--- src/rtl/alu_arbiter.sv ---
// rtl/alu_arbiter.sv - two-requester arbiter in front of a shared ALU
//
// Purpose:
//   Two requesters share one external combinational ALU. In IDLE the arbiter
//   picks a requester, latches its function code and operands onto the ALU
//   inputs and pulses that requester's ack. One EXEC cycle later it captures
//   the ALU result and flags. It then holds them in RESP until the winning
//   requester accepts them.
//
// Parameters:
//   PRIO_FIXED  0 = round-robin on ties, 1 = requester 0 always wins ties
//
// Ports:
//   clk, rst                  clock, synchronous active-high reset
//   req0/1, fn0/1, a0/1, b0/1 request level, ALU function code, operands
//   ack0/1                    one-cycle grant pulse (operands captured)
//   rsp_valid0/1, rsp_ready0/1 response handshake, winner only
//   rsp_data, rsp_flags       captured ALU result and {Gz, Ez, Lz, Eq}
//   alu_in1, alu_in2, alu_fn  operands and function driven to the shared ALU
//   alu_out, alu_gz/ez/lz/eq  result and flags returned by the shared ALU
//   busy                      high whenever the FSM is not in IDLE

module alu_arbiter #(
  parameter int PRIO_FIXED = 0
) (
  input  logic        clk,
  input  logic        rst,

  input  logic        req0,
  input  logic [3:0]  fn0,
  input  logic [31:0] a0,
  input  logic [31:0] b0,
  output logic        ack0,
  output logic        rsp_valid0,
  input  logic        rsp_ready0,

  input  logic        req1,
  input  logic [3:0]  fn1,
  input  logic [31:0] a1,
  input  logic [31:0] b1,
  output logic        ack1,
  output logic        rsp_valid1,
  input  logic        rsp_ready1,

  output logic [31:0] rsp_data,
  output logic [3:0]  rsp_flags,

  output logic [31:0] alu_in1,
  output logic [31:0] alu_in2,
  output logic [3:0]  alu_fn,
  input  logic [31:0] alu_out,
  input  logic        alu_gz,
  input  logic        alu_ez,
  input  logic        alu_lz,
  input  logic        alu_eq,

  output logic        busy
);

  localparam logic [1:0] ST_IDLE = 2'd0;
  localparam logic [1:0] ST_EXEC = 2'd1;
  localparam logic [1:0] ST_RESP = 2'd2;

  logic [1:0]  state_q, state_d;
  logic        owner_q, owner_d;    // requester that owns the operation in flight
  logic        last_q,  last_d;     // requester granted most recently
  logic        ack0_q,  ack0_d;
  logic        ack1_q,  ack1_d;
  logic [31:0] data_q,  data_d;
  logic [3:0]  flags_q, flags_d;
  logic [31:0] in1_q,   in1_d;
  logic [31:0] in2_q,   in2_d;
  logic [3:0]  fn_q,    fn_d;

  logic        any_req;
  logic        pick1;               // 1 when requester 1 wins this IDLE edge
  logic        owner_ready;

  assign any_req = req0 | req1;

  // A lone requester always wins. On a tie, fixed priority favours
  // requester 0. Round-robin favours whoever was not granted last.
  // Reset leaves last_q = 1, so requester 0 wins the first tie.
  always_comb begin
    pick1 = 1'b0;
    if (PRIO_FIXED != 0) begin
      pick1 = req1 & ~req0;
    end else begin
      pick1 = req1 & ~(req0 & last_q);
    end
  end

  // Only the owner's ready matters; the other requester's ready is ignored.
  assign owner_ready = owner_q ? rsp_ready1 : rsp_ready0;

  always_comb begin
    state_d = state_q;
    owner_d = owner_q;
    last_d  = last_q;
    ack0_d  = 1'b0;
    ack1_d  = 1'b0;
    data_d  = data_q;
    flags_d = flags_q;
    in1_d   = in1_q;
    in2_d   = in2_q;
    fn_d    = fn_q;

    case (state_q)
      ST_IDLE: begin
        if (any_req) begin
          owner_d = pick1;
          last_d  = pick1;
          ack0_d  = ~pick1;
          ack1_d  = pick1;
          in1_d   = pick1 ? a1  : a0;
          in2_d   = pick1 ? b1  : b0;
          fn_d    = pick1 ? fn1 : fn0;
          state_d = ST_EXEC;
        end
      end

      // The ALU inputs have been stable for a full cycle.
      // Capture its output here.
      ST_EXEC: begin
        data_d  = alu_out;
        flags_d = {alu_gz, alu_ez, alu_lz, alu_eq};
        state_d = ST_RESP;
      end

      // Result and flags hold until the owner takes them.
      ST_RESP: begin
        if (owner_ready) begin
          state_d = ST_IDLE;
        end
      end

      default: begin
        state_d = ST_IDLE;
      end
    endcase
  end

  always_ff @(posedge clk) begin
    if (rst) begin
      state_q <= ST_IDLE;
      owner_q <= 1'b0;
      last_q  <= 1'b1;
      ack0_q  <= 1'b0;
      ack1_q  <= 1'b0;
      data_q  <= 32'd0;
      flags_q <= 4'd0;
      in1_q   <= 32'd0;
      in2_q   <= 32'd0;
      fn_q    <= 4'd0;
    end else begin
      state_q <= state_d;
      owner_q <= owner_d;
      last_q  <= last_d;
      ack0_q  <= ack0_d;
      ack1_q  <= ack1_d;
      data_q  <= data_d;
      flags_q <= flags_d;
      in1_q   <= in1_d;
      in2_q   <= in2_d;
      fn_q    <= fn_d;
    end
  end

  assign ack0       = ack0_q;
  assign ack1       = ack1_q;
  assign rsp_valid0 = (state_q == ST_RESP) & ~owner_q;
  assign rsp_valid1 = (state_q == ST_RESP) &  owner_q;
  assign rsp_data   = data_q;
  assign rsp_flags  = flags_q;
  assign alu_in1    = in1_q;
  assign alu_in2    = in2_q;
  assign alu_fn     = fn_q;
  assign busy       = (state_q != ST_IDLE);

endmodule

--- config.mk ---
export PLATFORM = asap7
export DESIGN_NAME = alu_arbiter
export DESIGN_NICKNAME = d
export VERILOG_FILES = /design/src/rtl/alu_arbiter.sv
export SDC_FILE = /design/constraint.sdc
export NUM_CORES = 1
export LEC_CHECK = 0
export ABC_AREA = 1
export BUFFER_PORTS_ARGS = -buffer_cell BUFx2_ASAP7_75t_R
export CELL_PAD_IN_SITES_DETAIL_PLACEMENT = 1
export CELL_PAD_IN_SITES_GLOBAL_PLACEMENT = 1
export CORE_MARGIN = 1
export CORE_UTILIZATION = 38
export CORNER = BC
export CTS_BUF_LIST = BUFx8_ASAP7_75t_R
export DETAILED_ROUTE_END_ITERATION = 7
export PLACE_DENSITY = 0.95
export SYNTH_ARGS = -nofsm -noshare
export SYNTH_HDL_FRONTEND = slang
export SYNTH_SLANG_ARGS = --single-unit
--- constraint.sdc ---
# times in ps, capacitances in fF
create_clock -name clk -period 180 [get_ports clk]
set_input_delay 18 -clock clk [delete_from_list [all_inputs] [get_ports clk]]
set_output_delay 18 -clock clk [all_outputs]
set_load 1 [all_outputs]
==> flow_metrics.env, run 1 <==
export IMPL_die_area_um2=310
export IMPL_synth_seq_cells=110
export IMPL_netlist_area_um2=92.5
export IMPL_wirelength_um=3020
export IMPL_grt_first_pass_wirelength_um=4590
export IMPL_ir_worst_vdd_mv=7.27
export IMPL_min_period_ps=192
export IMPL_cts_buffer_depth=2
export IMPL_detail_route_antenna_nets=0
export IMPL_cts_tree="built"
export IMPL_failed_checks="max-slew violations, negative setup slack"
export IMPL_finalSetupTns_ps=-139
export IMPL_hold_viol_final=0
export IMPL_crit_path_start="req1"
export IMPL_grt_max_degree=69
export IMPL_finalPower_mw=2.77
export IMPL_worstPathMaxFanout=68
export IMPL_status="finished with violations"
export IMPL_setup_viol=24
export IMPL_track_usage_pct=11.8
export IMPL_ios=287
export IMPL_post_route_drc_count=0
export IMPL_p_leak_nw=72.8
export IMPL_path_clk_slew_ps=19
export IMPL_drt_pass1_iter_count=5
export IMPL_chipHeight_um=17.6
export IMPL_gp_congestion=0.547
export IMPL_start_kind="primary input"
export IMPL_final_util_pct=54.3
export IMPL_antenna_cells=0
export IMPL_dp_hpwl_um=1960
export IMPL_core_area_um2=239
export IMPL_vias=8401
export IMPL_yosys_warnings=1
export IMPL_synth_top_area_cell="DFFHQNx1"
export IMPL_p_per_area_nw_per_um2=21300
export IMPL_start_util_pct=38.6
export IMPL_n_fill_cell=1916
export IMPL_cts_root_buf="BUFx8"
export IMPL_min_from="b1[17]"
export IMPL_cts_buffers=9
export IMPL_rsz0062_at_grt="true"
export IMPL_synth_net_count=1027
export IMPL_num_rows=57
export IMPL_final_common_cell="BUFx2"
export IMPL_avgSynthCellArea_um2=0.109
export IMPL_layout_nets=1421
export IMPL_layout_common_cells="BUFx2, INVx1, AOI21x1"
export IMPL_grt_pass1_vias=8899
export IMPL_cp_required_ps=213
export IMPL_syn_inst=849
export IMPL_cts_sinks=110
export IMPL_ys_types=15
export IMPL_portBuffers=286
export IMPL_grt_overflow_total=0
export IMPL_area_growth_synth_to_final_pct=40.4
export IMPL_pre_cts_ws_ps=16.3
export IMPL_final_period_utilization_pct=106
export IMPL_rr_startpoint="state_q[0]"
export IMPL_drv_slew=21
export IMPL_htreeDepth=3
export IMPL_relSlewSlack_pct=-5.32
export IMPL_vias_per_cell=6.17
export IMPL_path_class="in2reg"
export IMPL_arrival_ps=224
export IMPL_hp_class="in2reg"
export IMPL_max_freq_mhz=5220
export IMPL_clock_latency_ps=43
export IMPL_skew_ps=2.32
export IMPL_worst_pin_slew_ps=337
export IMPL_drive_gt1_share_pct=40.3
export IMPL_yosysTopAreaCellShare_pct=34.7
export IMPL_drt_initial_drc_count=99
export IMPL_fin_ws_ps=-11.5
export IMPL_synth_area_top_cells="DFFHQNx1, AOI21x1, INVx1, NAND2x1, OAI21x1"
export IMPL_ys_seq_area_share_pct=34.7
export IMPL_wl_per_cell_um=2.22
export IMPL_die_w_um=17.6
export IMPL_max_cap_viol_count=0
export IMPL_end_kind="flip-flop"
-- registers in the layout, indices dropped and copies added, names as in the netlist --
| name | flops |
|---|---|
| ack0 | 1 |
| ack1 | 1 |
| alu_fn | 4 |
| alu_in1 | 32 |
| alu_in2 | 32 |
| last_q | 1 |
| owner_q | 1 |
| rsp_data | 32 |
| rsp_flags | 4 |
| state_q | 2 |
-- synth_stat cells --
| cell type | count |
|---|---|
| NAND2x2 | 1 |
| NAND2x1 | 110 |
| INVx3 | 1 |
| OR3x1 | 1 |
| OA211x2 | 36 |
| AND3x2 | 1 |
| AOI21x1 | 138 |
| AND2x2 | 3 |
| BUFx6f | 4 |
| BUFx2 | 48 |
| DFFHQNx1 | 110 |
| INVx1 | 250 |
| BUFx3 | 4 |
| NOR2x1 | 73 |
| OAI21x1 | 69 |
-- stage by stage --
stage | cells | hold slack [ps] | area, µm²
global route | 1362 | 0.213 | 130
global placement | 1223 | 40.5 | 117
CTS | 1350 | 0.00570 | 128
finish | 1362 | 0.767 | 130
floorplan | 849 | 29.1 | 92.5
detailed placement | 1223 | 40.5 | 117
-- worst paths after layout --
path	cells after the start	slack, ps	end
worst max-delay path	5	-12	alu_in1[27]
worst min-delay path	5	0.8	alu_in2[17]
worst max register to register	7	3	alu_in1[17]
worst min register to register	3	49	alu_in1[19]
-- timing repair --
| action | CTS | global route |
|---|---|---|
| setup buffers | 0 | 11 |
| setup endpoints to repair | 0 | 13 |
| hold buffers | 111 | 0 |
| resized for setup | 0 | 5 |
| hold endpoints to repair | 104 | 0 |
-- cell families (layout without fill, tap and decap cells) --
logic type	after synthesis	count (layout)	synth area share (%)
buffers and inverters	307	706	16.7
flip-flops	110	110	34.7
AND/OR/NAND/NOR	189	189	18.0
AO/OA/AOI/OAI	243	243	30.7
-- routing by layer --
metal  up-vias  GRT usage (%)  wire (µm)
M1        3312              -          -
M2        4416           22.7        985
M3         519           26.0       1540
M4         154           4.61        328
M5           0           3.78        162
M6           0              0          0
M7           -              0          0
-- power by group --
group,switching (mW),total [mW],internal [mW]
clock network,0.426,0.709,0.283
registers,0.0435,1.10,1.05
logic,0.531,0.963,0.432
total,1.00,2.77,1.77
-- critical path: stages --
cell and delay (ps):
BUFx2 17, BUFx24 24, AOI21x1 36, OAI21x1 11
AOI21x1 10
-- cell type report --
cell class                 instances  area, µm²  area share, %
clock inverter                     7       1.88           1.45
multi-input combinational        432       45.2           34.8
clock buffer                       9       1.57           1.21
sequential                       110       32.1           24.7
timing repair buffer             439       34.7           26.7
inverter                         251       11.0           8.49
tap                              114       3.32           2.56
No activity file was read; power rests on OpenSTA's default activity.
==> run 2: changes to the inputs <==
--- a/config.mk
+++ b/config.mk
@@ -9,6 +9,7 @@
 export BUFFER_PORTS_ARGS = -buffer_cell BUFx2_ASAP7_75t_R
 export CELL_PAD_IN_SITES_DETAIL_PLACEMENT = 1
 export CELL_PAD_IN_SITES_GLOBAL_PLACEMENT = 1
+export CORE_ASPECT_RATIO = 2
 export CORE_MARGIN = 1
 export CORE_UTILIZATION = 38
 export CORNER = BC
==> constraint.sdc (replaced) <==
# times in ps, capacitances in fF
create_clock -name clk -period 180 [get_ports clk]
set_input_delay 18 -clock clk [delete_from_list [all_inputs] [get_ports clk]]
set_output_delay 18 -clock clk [all_outputs]
set_load 5 [all_outputs]
==> run 2 against run 1 <==
The flow now finishes without violations. Critical path depth grew 2. Sequential power about the same. Core utilization decreased by 1.1 points. Global-route usage decreased by 0.42 points. Setup slack better by 19 ps. Combinational power is 9% higher. Maximum frequency up 11%. Clock-buffer cell count up 1. Clock power is 13% lower. Sequential share of layout area is 0.46 points higher. Wire length decreased by 4.3%. Critical path type is now reg2reg.
==> flow_metrics.env, run 2 (synthesized netlist as in run 1, its figures left out) <==
export IMPL_grt_overflow_total=0
export IMPL_clock_latency_ps=44
export IMPL_final_common_cell="BUFx2"
export IMPL_setup_viol=0
export IMPL_detail_route_antenna_nets=0
export IMPL_pre_cts_ws_ps=15.1
export IMPL_rsz0062_at_grt="false"
export IMPL_dp_hpwl_um=2130
export IMPL_arrival_ps=204
export IMPL_cts_root_buf="BUFx8"
export IMPL_hp_class="in2reg"
export IMPL_wl_per_cell_um=2.08
export IMPL_wirelength_um=2890
export IMPL_finalInstanceArea_um2=127
export IMPL_finalPower_mw=2.77
export IMPL_layout_common_cells="BUFx2, INVx1, AOI21x1"
export IMPL_path_clk_slew_ps=16
export IMPL_cts_buffer_depth=2
export IMPL_p_per_area_nw_per_um2=21700
export IMPL_power_frac_seq_pct=39.7
export IMPL_htreeDepth=3
export IMPL_antenna_cells=0
export IMPL_clkPwrFrac_pct=22.4
export IMPL_skew_ps=3.21
export IMPL_start_util_pct=38.6
export IMPL_hold_viol_final=0
export IMPL_ir_worst_vdd_mv=12.9
export IMPL_grt_max_degree=39
export IMPL_drt_initial_drc_count=93
export IMPL_portBuffers=286
export IMPL_combinationalPowerShare_pct=37.9
export IMPL_track_usage_pct=11.4
export IMPL_die_area_um2=314
export IMPL_drv_slew=0
export IMPL_start_kind="flip-flop"
export IMPL_num_rows=81
export IMPL_max_cap_viol_count=0
export IMPL_worstPathMaxFanout=16
export IMPL_status="complete, no violations"
export IMPL_cp_required_ps=211
export IMPL_gp_congestion=0.535
export IMPL_grt_pass1_vias=8730
export IMPL_switching_power_mw=1.03
export IMPL_finalSetupTns_ps=0
export IMPL_grt_first_pass_wirelength_um=4440
export IMPL_chipHeight_um=24.1
export IMPL_dpl_cell_area_um2=118
export IMPL_die_w_um=13.0
export IMPL_path_class="reg2reg"
export IMPL_cts_tree="built"
export IMPL_vias=8202
export IMPL_max_freq_mhz=5780
export IMPL_cts_buffers=9
export IMPL_relSlewSlack_pct=50.6
export IMPL_vias_per_cell=5.90
export IMPL_drt_pass1_iter_count=4
export IMPL_core_area_um2=240
export IMPL_n_fill_cell=1877
export IMPL_post_route_drc_count=0
export IMPL_worst_pin_slew_ps=158
export IMPL_end_kind="flip-flop"
export IMPL_drive_gt1_share_pct=39.1
export IMPL_min_period_ps=173
export IMPL_internal_power_mw=1.73
export IMPL_final_period_utilization_pct=96.1
export IMPL_sw_frac_of_total_pct=37.4
export IMPL_p_leak_nw=69.5
export IMPL_ios=287
export IMPL_fin_ws_ps=7.08
export IMPL_layout_nets=1402
export IMPL_cts_sinks=110
export IMPL_area_growth_synth_to_final_pct=37.8
-- run 2: metal layers --
| metal | routed length (µm) | vias to the layer above | track usage [%] |
|---|---|---|---|
| M1 | - | 3274 | - |
| M2 | 840 | 4259 | 18.9 |
| M3 | 1550 | 488 | 25.6 |
| M4 | 274 | 181 | 4.23 |
| M5 | 223 | 0 | 6.17 |
| M6 | 0 | 0 | 0 |
| M7 | 0 | - | 0 |
-- run 2: timing repair --
item,CTS,global route
cloned,0,0
hold endpoints to repair,98,0
hold buffers,98,0
pin swaps,0,0
gates resized for setup,0,1
setup endpoints to repair,2,1
setup buffers,1,0
-- run 2: area by class of cell --
| type | instances | area [µm²] | area share [%] |
|---|---|---|---|
| multi-input cells | 432 | 45.1 | 35.4 |
| inverters | 251 | 11.0 | 8.64 |
| flip-flops and latches | 110 | 32.1 | 25.2 |
| repair buffers | 420 | 32.0 | 25.1 |
| clock inverters | 6 | 0.744 | 0.583 |
| clock buffers | 10 | 1.75 | 1.37 |
| well taps | 162 | 4.72 | 3.71 |
-- run 2: worst paths after layout --
check / from / cells after the start / end / slack (ps)
worst min-delay path: a0[6] / 5 / alu_in1[6] / 2
worst max-delay path: state_q[1] / 7 / alu_in2[14] / 7
worst max register to register: state_q[1] / 7 / alu_in2[14] / 7
worst min register to register: last_q / 1 / last_q / 41
-- run 2: per-stage QoR --
| step | hold slack (ps) | util [%] | std cells |
|---|---|---|---|
| 6_report | 1.66 | 53.2 | 1391 |
| 5_1_grt | 1.47 | 53.2 | 1391 |
| 4_1_cts | 0.0785 | 53.2 | 1391 |
| 3_5_place_dp | 40.6 | 49.1 | 1276 |
| 3_3_place_gp | 40.5 | 49.1 | 1276 |
| 2_1_floorplan | 29.1 | - | 849 |
-- run 2: power by group through the flow --
stage	sequential, mW	combinational, mW	clock [mW]
final	1.10	1.05	0.619
after global routing	1.10	1.09	0.653
after CTS	1.10	1.05	0.626
after detailed placement	1.13	0.994	0
after global placement	1.13	0.981	0
after floorplan	1.13	0.724	0
-- run 2: worst max-delay path, stage by stage, from the launching register on --
cell,delay [ps]
DFFHQNx1,41
BUFx3,16
NAND2x2,8
NOR2x2,12
BUFx6f,21
BUFx3,30
OAI21x1,15
AOI21x1,10
